<file path="src/rtl/gated_d_shift_reg_pkg.sv">
// Shared definitions for the gated D shift register and its stage cell.
package gated_d_shift_reg_pkg;

   // Operating mode encodings applied on every gated rising edge.
   localparam logic [1:0] MODE_HOLD  = 2'b00;
   localparam logic [1:0] MODE_SHIFT = 2'b01;
   localparam logic [1:0] MODE_LOAD  = 2'b10;
   localparam logic [1:0] MODE_CLEAR = 2'b11;

endpackage : gated_d_shift_reg_pkg

</file>
<file path="src/rtl/gated_d_shift_reg_stage.sv">
// One WIDTH-bit pipeline stage: async-reset flop, gate-qualified update and a
// next-value mux selecting shift-in, parallel load, clear or hold.
module gated_d_stage
   import gated_d_shift_reg_pkg::*;
#(
   parameter int WIDTH = 1
) (
   input  logic             clk,
   input  logic             rst_n,
   input  logic             g,
   input  logic [1:0]       mode,
   input  logic [WIDTH-1:0] shift_in,
   input  logic [WIDTH-1:0] load_in,
   output logic [WIDTH-1:0] q
);

   logic [WIDTH-1:0] q_next;

   // Select the value this stage takes on the next gated edge.
   always_comb begin
      // NOTE: default first so every path assigns q_next; no latch is inferred.
      q_next = q;
      case (mode)
         MODE_SHIFT: q_next = shift_in;
         MODE_LOAD:  q_next = load_in;
         MODE_CLEAR: q_next = '0;
         default:    q_next = q;
      endcase
   end

   // Stage register: async clear, updates only while the gate is open.
   always_ff @(posedge clk or negedge rst_n) begin
      if (!rst_n) begin
         // NOTE: every stage is a plain flop, so all of them are reset; there is no
         // RAM here whose contents would be left unreset.
         q <= '0;
      end else if (g) begin
         // NOTE: non-blocking so all stages sample their neighbours' old values.
         q <= q_next;
      end
   end

endmodule : gated_d_stage

</file>
<file path="src/rtl/gated_d_shift_reg.sv">
// DEPTH-stage, WIDTH-bit gated register pipeline with shift/load/hold/clear,
// true/complement outputs from the last stage and a saturating fill count.
module gated_d_shift_reg
   import gated_d_shift_reg_pkg::*;
#(
   parameter  int WIDTH = 1,
   parameter  int DEPTH = 4,
   localparam int CW    = $clog2(DEPTH + 1)
) (
   input  logic                   clk,
   input  logic                   rst_n,
   input  logic                   g,
   input  logic [1:0]             mode,
   input  logic [WIDTH-1:0]       d,
   input  logic [DEPTH*WIDTH-1:0] pd,
   output logic [WIDTH-1:0]       q,
   output logic [WIDTH-1:0]       qn,
   output logic [DEPTH*WIDTH-1:0] pq,
   output logic [CW-1:0]          count,
   output logic                   full,
   output logic                   empty
);

   localparam logic [CW-1:0] DEPTH_C = CW'(DEPTH);

   logic [WIDTH-1:0] stage [DEPTH];
   logic [CW-1:0]    count_next;

   // Stage 0 shifts in d; every later stage shifts in its predecessor.
   for (genvar i = 0; i < DEPTH; i++) begin : g_stage
      logic [WIDTH-1:0] shift_src;

      if (i == 0) begin : g_first
         assign shift_src = d;
      end else begin : g_rest
         assign shift_src = stage[i-1];
      end

      gated_d_stage #(
         .WIDTH (WIDTH)
      ) u_stage (
         .clk      (clk),
         .rst_n    (rst_n),
         .g        (g),
         .mode     (mode),
         .shift_in (shift_src),
         .load_in  (pd[i*WIDTH +: WIDTH]),
         .q        (stage[i])
      );

      assign pq[i*WIDTH +: WIDTH] = stage[i];
   end

   assign q  = stage[DEPTH-1];
   assign qn = ~stage[DEPTH-1];

   // Fill count: shift adds one up to DEPTH, load fills, clear empties.
   always_comb begin
      count_next = count;
      case (mode)
         MODE_SHIFT: count_next = (count == DEPTH_C) ? DEPTH_C : count + 1'b1;
         MODE_LOAD:  count_next = DEPTH_C;
         MODE_CLEAR: count_next = '0;
         default:    count_next = count;
      endcase
   end

   // Fill count register, frozen with the stages while the gate is closed.
   always_ff @(posedge clk or negedge rst_n) begin
      if (!rst_n) begin
         count <= '0;
      end else if (g) begin
         count <= count_next;
      end
   end

   assign full  = (count == DEPTH_C);
   assign empty = (count == '0);

endmodule : gated_d_shift_reg

</file>
<file path="config.mk">
export PLATFORM = asap7
export DESIGN_NAME = gated_d_shift_reg
export DESIGN_NICKNAME = d
export VERILOG_FILES = /design/src/rtl/gated_d_shift_reg_pkg.sv /design/src/rtl/gated_d_shift_reg_stage.sv /design/src/rtl/gated_d_shift_reg.sv
export SDC_FILE = /design/constraint.sdc
export NUM_CORES = 1
export LEC_CHECK = 0
export BUFFER_PORTS_ARGS = -buffer_cell BUFx3_ASAP7_75t_R
export CORE_AREA = 3 3 7.2 7.4
export CORNER = TC
export CTS_CLUSTER_SIZE = 14
export DETAILED_ROUTE_END_ITERATION = 8
export DIE_AREA = 0 0 10.2 10.4
export PLACE_DENSITY = 0.66
export SYNTH_ARGS = -nofsm -noshare
export SYNTH_HDL_FRONTEND = slang
export SYNTH_SLANG_ARGS = --single-unit
</file>
<file path="constraint.sdc">
# times in ps, capacitances in fF
create_clock -name clk -period 470 [get_ports clk]
set_clock_uncertainty 15 [all_clocks]
set_input_delay 94 -clock clk [delete_from_list [all_inputs] [get_ports clk]]
set_output_delay 94 -clock clk [all_outputs]
set_load 5 [all_outputs]
</file>
==> flow_summary.yaml, run 1 <==
sta:
  setup_ws_ps: 179
  fin_crit_sh_pct: 61.8
  final-max-slew-violation-count: 0
  setup_viol: 0
  relSlewSlack_pct: 83.2
  tightestPinTransition_ps: 53.8
  max_freq_mhz: 3440
  tns_ps: 0
  post-route-min-period_ps: 291
  whs_ps: 32.9
  finalHoldViolCount: 0
  rsz0062_at_grt: "no"
clock_network:
  cts.clk_slew.worst_paths_ps: 14
  clkSinkCount: 7
  tritoncts: "built"
  htree_levels: 1
  cts_buffers: 3
  holdBufCountCts: 0
  clockBufferDepth: 2
  cts_resized: 0
  clk_latency_ps: 36
  cts_root_buf: "BUFx2"
  cts_setup_buffers: 0
routing:
  vias_per_cell: 5.21
  routedWlPerCell_um: 1.68
  wl_m4_um: 28
  drt_wl_total_um: 170
  wl_m2_um: 56
  m3_length_um: 67
  routed-via-count: 526
  drc_errors: 0
  drtIter0Drc: 4
  drt-pass1-iter-count: 4
  drtAntennaViolNets: 0
yosys:
  synth_area_um2: 6.52
  synth_top_area_share_pct: 40.7
  ys_top_cells_by_area: "DFFASRHQNx1 (41%), AO22x2 (8.9%), AO22x1 (8.1%)"
  ys_ff_latch: 7
  yosysTopAreaCell: "DFFASRHQNx1"
  synthArstFlopShare_pct: 100
  syn_avg_cell_area_um2: 0.139
  synth_most_common_cell: "DFFASRHQNx1"
  synthesis.instances: 47
  yosys_warnings: 1
  ys_types: 22
  synth_ff_type: "DFFASRHQNx1"
  seq_area_frac_synth_pct: 40.7
layout:
  nets: 82
  antenna_cells: 0
  final_core_util_pct: 54.5
  drive_gt1_share_pct: 52.1
  design_area_um2: 9.17
  areaGrowthSynthToFinish_pct: 40.7
worst_setup_path:
  crit_path_max_incr_delay_ps: 77
  worstPathRequired_ps: 361
  r2r-end: "count[2]$_DFFE_PN0P_"
  critPathBufInv: 2
  r2r-start: "count[1]$_DFFE_PN0P_"
  startpoint_type: "flop"
  r2r_cells: 3
  r2r_setup_slack_ps: 277
  arrival_ps: 182
  crit_family: "flip-flops"
  path_class: "flop to output port"
  endpoint_kind: "output port"
  slowest_stage: "DFFASRHQNx1"
  critical_path.cell_chain: "INVx2, AND3x1, BUFx3"
  worstPathMaxFanout: 5
global_routing:
  grt_max_degree: 12
  grt_pass1_vias: 495
  track_usage_pct: 2.02
  gr-total-overflow: 0
  grt_pass1_wl_um: 261
floorplan:
  die_x_um: 10.2
  ioPinCount: 21
  die_area_um2: 106
  initial_core_util_pct: 38.7
  coreArea_um2: 16.8
  dieHeight_um: 10.4
  rows: 15
hold_path:
  hp-class: "primary input to async pin"
pwr:
  power_switching_w: 0.0000196
  ir_drop_uv: 1310
  switching_share_pct: 37.5
  internal-power_w: 0.0000326
  pwr-share-clk_pct: 28.0
  p_seq_share_pct: 31.0
  power_density_nw_per_um2: 5690
  leakagePower_nw: 6.63
  power_frac_comb_pct: 41.0
placement:
  place_hpwl_um: 149
  place_ws_ps: 221
  io_buffers: 20
  gp_congestion: 0.439
  post_dp_cell_area_um2: 8.88
run_status:
  outcome: "complete, no violations"
run:
  maxCapViolations: 0
-- stage by stage --
step,power [W],cells
2_1_floorplan,0.0000316,53
3_3_place_gp,0.0000382,97
3_5_place_dp,0.0000382,97
4_1_cts,0.0000529,101
5_1_grt,0.0000545,101
6_report,0.0000522,101
-- power groups by stage --
stage / sequential [W] / clock (W) / combinational [W]
after detailed placement: 0.0000165 / 0 / 0.0000218
after floorplan: 0.0000169 / 0 / 0.0000147
after CTS: 0.0000162 / 0.0000149 / 0.0000218
after global routing: 0.0000163 / 0.0000156 / 0.0000226
after global placement: 0.0000164 / 0 / 0.0000218
final: 0.0000162 / 0.0000146 / 0.0000214
-- flip-flops by register name, summed over array words and instances, names as in the netlist --
name               flops
g_stage.u_stage.q      4
count                  3
-- cells by family after synthesis --
| kind of cell | count (synthesis) | share of synthesized area (%) |
|---|---|---|
| buffers and inverters | 14 | 14.8 |
| DFF | 7 | 40.7 |
| and+or+nand+nor | 10 | 14.8 |
| other | 1 | 0.671 |
| AOI/OAI and AO/OA | 15 | 29.1 |
-- cell type report --
cell class / instances / area [µm²]
sequential: 7 / 2.65
tie: 7 / 0.306
tap: 30 / 0.875
multi-input combinational: 25 / 2.86
clock buffer: 4 / 0.292
inverter: 8 / 0.437
timing repair buffer: 20 / 1.75
fill: 105 / 7.67
-- per-layer routing --
layer	part of all wire, %	global-route usage [%]
M2	33	3.80
M3	39	3.13
M4	16	1.47
M5	11	1.76
M6	0	0
M7	0	0
-- layout by cell type (no fill, tap or decap), types with 3 or more instances in the layout --
cell type,n
INVx2,3
INVx1,4
AO32x1,3
AO22x2,4
BUFx2,4
DFFASRHQNx1,7
BUFx3,20
TIEHIx1,7
AO22x1,4
AND3x1,4
-- worst max-delay path by stage --
stage | end | startpoint | cells after the start
floorplan | pq[3] | g_stage[3].u_stage.q$_DFFE_PN0P_ | 2
global placement | full | count[2]$_DFFE_PN0P_ | 3
detailed placement | full | count[2]$_DFFE_PN0P_ | 3
CTS | full | count[2]$_DFFE_PN0P_ | 3
global route | full | count[2]$_DFFE_PN0P_ | 3
finish | full | count[2]$_DFFE_PN0P_ | 3
-- worst reg2reg max path, stage delays in order, from the launching register on --
cell	delay, ps
DFFASRHQNx1	75
OR2x2	32
AO32x1	32
OR3x2	35
(Power assumes the default switching activity.)
==> inputs of run 2 (changes only) <==
--- a/config.mk
+++ b/config.mk
@@ -5,12 +5,13 @@
 export SDC_FILE = /design/constraint.sdc
 export NUM_CORES = 1
 export LEC_CHECK = 0
+export ABC_AREA = 1
 export BUFFER_PORTS_ARGS = -buffer_cell BUFx3_ASAP7_75t_R
-export CORE_AREA = 3 3 7.2 7.4
+export CORE_AREA = 3 3 7.3 7.5
 export CORNER = TC
 export CTS_CLUSTER_SIZE = 14
 export DETAILED_ROUTE_END_ITERATION = 8
-export DIE_AREA = 0 0 10.2 10.4
+export DIE_AREA = 0 0 10.3 10.5
 export PLACE_DENSITY = 0.66
 export SYNTH_ARGS = -nofsm -noshare
 export SYNTH_HDL_FRONTEND = slang
==> constraint.sdc (replaced) <==
# times in ps, capacitances in fF
create_clock -name clk -period 270 [get_ports clk]
set_clock_uncertainty 15 [all_clocks]
set_input_delay 54 -clock clk [delete_from_list [all_inputs] [get_ports clk]]
set_output_delay 54 -clock clk [all_outputs]
set_load 5 [all_outputs]
==> flow_summary.yaml, run 2 <==
run_status:
  outcome: "complete, no violations"
worst_setup_path:
  critical_path.cell_chain: "NAND2x1, NOR2x1, BUFx3"
  crit_path_max_incr_delay_ps: 74
  endpoint: "full"
  startpoint: "count[0]$_DFFE_PN0P_"
  r2r-end: "count[2]$_DFFE_PN0P_"
  endpoint_kind: "output port"
  r2r_setup_slack_ps: 83
  r2r-start: "count[0]$_DFFE_PN0P_"
  r2r_cells: 5
  slowest_stage: "DFFASRHQNx1"
  startpoint_type: "flop"
  worstPathMaxFanout: 4
  path_class: "flop to output port"
  worstPathRequired_ps: 201
  arrival_ps: 191
routing:
  drc_errors: 0
  drt_wl_total_um: 160
  routed-via-count: 515
  drtIter0Drc: 2
  vias_per_cell: 4.56
  drt-pass1-iter-count: 2
  routedWlPerCell_um: 1.42
  drtAntennaViolNets: 0
yosys:
  ys_types: 13
  synth_ff_type: "DFFASRHQNx1"
  yosys_warnings: 1
  syn_avg_cell_area_um2: 0.124
  ys_top_cells_by_area: "DFFASRHQNx1 (38%), NOR2x1 (15%), AOI21x1 (12%)"
  synth_common_cells: "NOR2x1 (12), INVx1 (8), AOI21x1 (7), DFFASRHQNx1 (7), NAND2x1 (6)"
  synthesis.instances: 57
  ys_ff_latch: 7
  synth_area_um2: 7.04
  yosysTopAreaCell: "DFFASRHQNx1"
  synthArstFlopShare_pct: 100
  seq_area_frac_synth_pct: 37.7
  synth_top_area_share_pct: 37.7
  synth_most_common_cell: "NOR2x1"
clock_network:
  tritoncts: "built"
  clk_latency_ps: 37
  clkSinkCount: 7
  cts_setup_buffers: 0
  cts_root_buf: "BUFx2"
  clockBufferDepth: 2
  cts_buffers: 3
  htree_levels: 1
  cts_resized: 0
  holdBufCountCts: 1
  cts.clk_slew.worst_paths_ps: 16
sta:
  post-route-min-period_ps: 260
  finalHoldViolCount: 0
  relSlewSlack_pct: 67.8
  rsz0062_at_grt: "no"
  setup_viol: 0
  max_freq_mhz: 3850
  tns_ps: 0
  fin_crit_sh_pct: 96.3
  final-max-slew-violation-count: 0
  tightestPinTransition_ps: 103
floorplan:
  die_x_um: 10.3
  coreArea_um2: 17.3
  dieHeight_um: 10.5
  ioPinCount: 21
  rows: 15
  die_area_um2: 108
  initial_core_util_pct: 40.8
global_routing:
  grt_pass1_vias: 502
  grt_max_degree: 11
  track_usage_pct: 1.90
  gr-total-overflow: 0
  grt_pass1_wl_um: 249
layout:
  nets: 94
  areaGrowthSynthToFinish_pct: 41.8
  final_common_cell: "BUFx3"
  mostFrequentLayoutCells: "BUFx3 (20), NOR2x1 (12), INVx1 (8)"
  top_register: "g_stage.u_stage.q"
  antenna_cells: 0
  drive_gt1_share_pct: 36.1
  largest_reg_flops: 4
  reg_top3: "g_stage.u_stage.q: 4 flops, count: 3 flops"
hold_path:
  hp-class: "primary input to async pin"
placement:
  gp_congestion: 0.456
  place_hpwl_um: 147
  io_buffers: 20
pwr:
  leakagePower_nw: 6.93
  power_density_nw_per_um2: 13400
  power.total_w: 0.000133
  ir_drop_uv: 4420
run:
  maxCapViolations: 0
run 2: cell types whose count changed after synthesis, sizes merged, moves of 2 or more:
cell	delta
AOI21	+6
AND3	-4
AO32	-3
NAND2	+5
AND2	+2
OAI21	+4
NOR2	+11
AO22	-8
run 2: cell type report:
cell class                 count  area, µm²
fill                          92       7.29
multi-input combinational     35       3.50
sequential                     7       2.65
timing repair buffer          21       1.82
tap                           30      0.875
clock buffer                   4      0.423
inverter                       9      0.408
tie                            7      0.306
run 2: kinds of logic after synthesis:
logic type      share of synthesized area [%]
other cells                             0.621
buf+inv                                  12.0
compound gates                           21.3
flops                                    37.7
simple gates                             28.4
run 2: report_power, final:
part	switching, W	leakage [nW]	total [W]	internal (W)
Sequential	0.00000451	1.16	0.0000350	0.0000305
Clock	0.0000118	0.512	0.0000386	0.0000268
Combinational	0.0000379	5.26	0.0000598	0.0000219
run 2: how the worst min path moves through the flow:
stage / from / to / slack (ps)
5_1_grt: rst_n / count[2]$_DFFE_PN0P_ / 6
6_report: rst_n / g_stage[2].u_stage.q$_DFFE_PN0P_ / 7
3_3_place_gp: rst_n / g_stage[2].u_stage.q$_DFFE_PN0P_ / 34
3_5_place_dp: rst_n / g_stage[2].u_stage.q$_DFFE_PN0P_ / 34
2_1_floorplan: rst_n / count[0]$_DFFE_PN0P_ / 18
4_1_cts: rst_n / g_stage[2].u_stage.q$_DFFE_PN0P_ / 6
run 2: metal layers:
layer | global-route usage (%) | wire length (µm) | share of wire, % | up-vias
M1 | - | - | - | 214
M2 | 2.91 | 50 | 31 | 254
M3 | 3.38 | 70 | 44 | 32
M4 | 1.96 | 21 | 13 | 15
M5 | 1.23 | 17 | 11 | 0
M6 | 0 | 0 | 0 | 0
M7 | 0 | 0 | 0 | -
run 2: metrics by stage:
step	instance area [µm²]	util [%]	hold slack, ps	setup WS, ps	cells
after floorplan	7.30	-	17.8	33.7	63
after global placement	9.49	54.9	34.4	41.5	108
after detailed placement	9.49	54.9	34.4	44.8	108
final	9.99	57.8	6.71	9.99	113
after global routing	9.99	57.8	6.29	1.47	113
after CTS	9.99	57.8	6.39	8.49	113
run 2: worst max-delay path, delay by kind of cell (launching register included):
kind / cells / cell delay, ps
flip-flops: 1 / 74
buffers and inverters: 1 / 29
AND/OR/NAND/NOR: 2 / 50
==> inputs of run 3 (changes only) <==
==> constraint.sdc (replaced) <==
# times in ps, capacitances in fF
create_clock -name clk -period 275 [get_ports clk]
set_clock_uncertainty 15 [all_clocks]
set_input_delay 55 -clock clk [delete_from_list [all_inputs] [get_ports clk]]
set_output_delay 55 -clock clk [all_outputs]
set_load 5 [all_outputs]
==> flow_summary.yaml, run 3 (synthesis gave the netlist of run 2 again) <==
pwr:
  power_density_nw_per_um2: 13100
  power_frac_comb_pct: 44.8
  leakagePower_nw: 6.93
  ir_drop_uv: 2930
  p_seq_share_pct: 26.2
  power_switching_w: 0.0000536
  switching_share_pct: 40.8
  internal-power_w: 0.0000777
  power.total_w: 0.000131
  pwr-share-clk_pct: 28.9
worst_setup_path:
  startpoint_type: "flop"
  r2r-start: "count[0]$_DFFE_PN0P_"
  r2r_cells: 5
  r2r_setup_slack_ps: 87
  arrival_ps: 191
  endpoint_kind: "output port"
  r2r-end: "count[2]$_DFFE_PN0P_"
  worstPathMaxFanout: 4
  worstPathRequired_ps: 205
  path_class: "flop to output port"
clock_network:
  cts_buffers: 3
  cts.clk_slew.worst_paths_ps: 16
  htree_levels: 1
  clockBufferDepth: 2
  tritoncts: "built"
  cts_root_buf: "BUFx2"
  clk_latency_ps: 38
  clkSinkCount: 7
  cts_resized: 0
floorplan:
  initial_core_util_pct: 40.8
  ioPinCount: 21
  coreArea_um2: 17.3
  rows: 15
  dieHeight_um: 10.5
  die_area_um2: 108
  die_x_um: 10.3
layout:
  num-fill-cells: 101
  reg_top3: "g_stage.u_stage.q: 4 flops, count: 3 flops"
  drive_gt1_share_pct: 36.1
  nets: 94
  layout.area.seq_um2: 2.65
  final_cells: 113
  mostFrequentLayoutCells: "BUFx3 (20), NOR2x1 (12), INVx1 (8)"
  final_common_cell: "BUFx3"
  largest_reg_flops: 4
  antenna_cells: 0
  areaGrowthSynthToFinish_pct: 41.8
  design_area_um2: 9.99
  multi_input_area_um2: 3.50
  top_register: "g_stage.u_stage.q"
run:
  maxCapViolations: 0
placement:
  post_dp_cell_area_um2: 9.49
  dp.cells: 108
  io_buffers: 20
  place_ws_ps: 45.1
  gp_congestion: 0.456
  place_hpwl_um: 148
routing:
  drt-pass1-iter-count: 1
  routed-via-count: 556
  vias_per_cell: 4.92
  drt_wl_total_um: 165
  drtIter0Drc: 0
  drc_errors: 0
  drtAntennaViolNets: 0
  routedWlPerCell_um: 1.46
sta:
  finalHoldViolCount: 0
  setup_ws_ps: 13.6
  fin_crit_sh_pct: 95.0
  max_freq_mhz: 3830
  setup_viol: 0
  relSlewSlack_pct: 68.2
  tns_ps: 0
  tightestPinTransition_ps: 102
  rsz0062_at_grt: "no"
  post-route-min-period_ps: 261
  final-max-slew-violation-count: 0
global_routing:
  grt_pass1_vias: 511
  grt_max_degree: 11
  grt_pass1_wl_um: 259
  gr-total-overflow: 0
  track_usage_pct: 2.01
run_status:
  outcome: "complete, no violations"
hold_path:
  hp-class: "primary input to async pin"
## run 3: what timing repair did
| action | 4_1_cts | 5_1_grt |
|---|---|---|
| hold buffers | 1 | 0 |
| setup buffers | 0 | 0 |
| hold endpoints to repair | 7 | 0 |
## run 3: layout make-up
| cell class | instances | share of cell area (%) |
|---|---|---|
| Multi-Input combinational cell | 35 | 35.0 |
| Sequential cell | 7 | 26.6 |
| Timing Repair Buffer | 21 | 18.2 |
| Tap cell | 30 | 8.76 |
| Clock buffer | 4 | 4.23 |
| Inverter | 9 | 4.09 |
| Tie cell | 7 | 3.07 |
## run 3: how the worst max path moves through the flow
| stage | from | to | slack, ps | depth (start not counted) |
|---|---|---|---|---|
| finish | count[0]$_DFFE_PN0P_ | full | 14 | 3 |
| floorplan | g_stage[3].u_stage.q$_DFFE_PN0P_ | pq[3] | 38 | 2 |
| global placement | mode[1] | count[0]$_DFFE_PN0P_ | 45 | 4 |
| CTS | count[0]$_DFFE_PN0P_ | full | 13 | 3 |
| global route | count[0]$_DFFE_PN0P_ | full | 6 | 3 |
| detailed placement | mode[1] | count[0]$_DFFE_PN0P_ | 45 | 4 |
## run 3: layer usage
metal	global-route usage (%)	wire [µm]	vias to the layer above
M1	-	-	214
M2	3.37	50	286
M3	3.16	68	39
M4	1.92	22	17
M5	1.68	23	0
M6	0	0	0
M7	0	0	-
## run 3: through the flow
stage                     hold slack, ps  utilization [%]
after floorplan                     18.8                -
after global placement              35.4             54.9
after detailed placement            35.4             54.9
after CTS                           6.88             57.8
after global routing                5.93             57.8
final                               7.51             57.8
## run 3: critical path, stage by stage, from the launching register on
cell	delay, ps
DFFASRHQNx1	74
NAND2x1	30
NOR2x1	20
BUFx3	28
## run 3: power by group through the flow
stage                     logic [W]  clock network (W)  registers (W)
after global routing      0.0000621          0.0000403      0.0000347
final                     0.0000589          0.0000380      0.0000344
after CTS                 0.0000600          0.0000385      0.0000344
after detailed placement  0.0000597                  0      0.0000350
after global placement    0.0000598                  0      0.0000348
after floorplan           0.0000415                  0      0.0000355
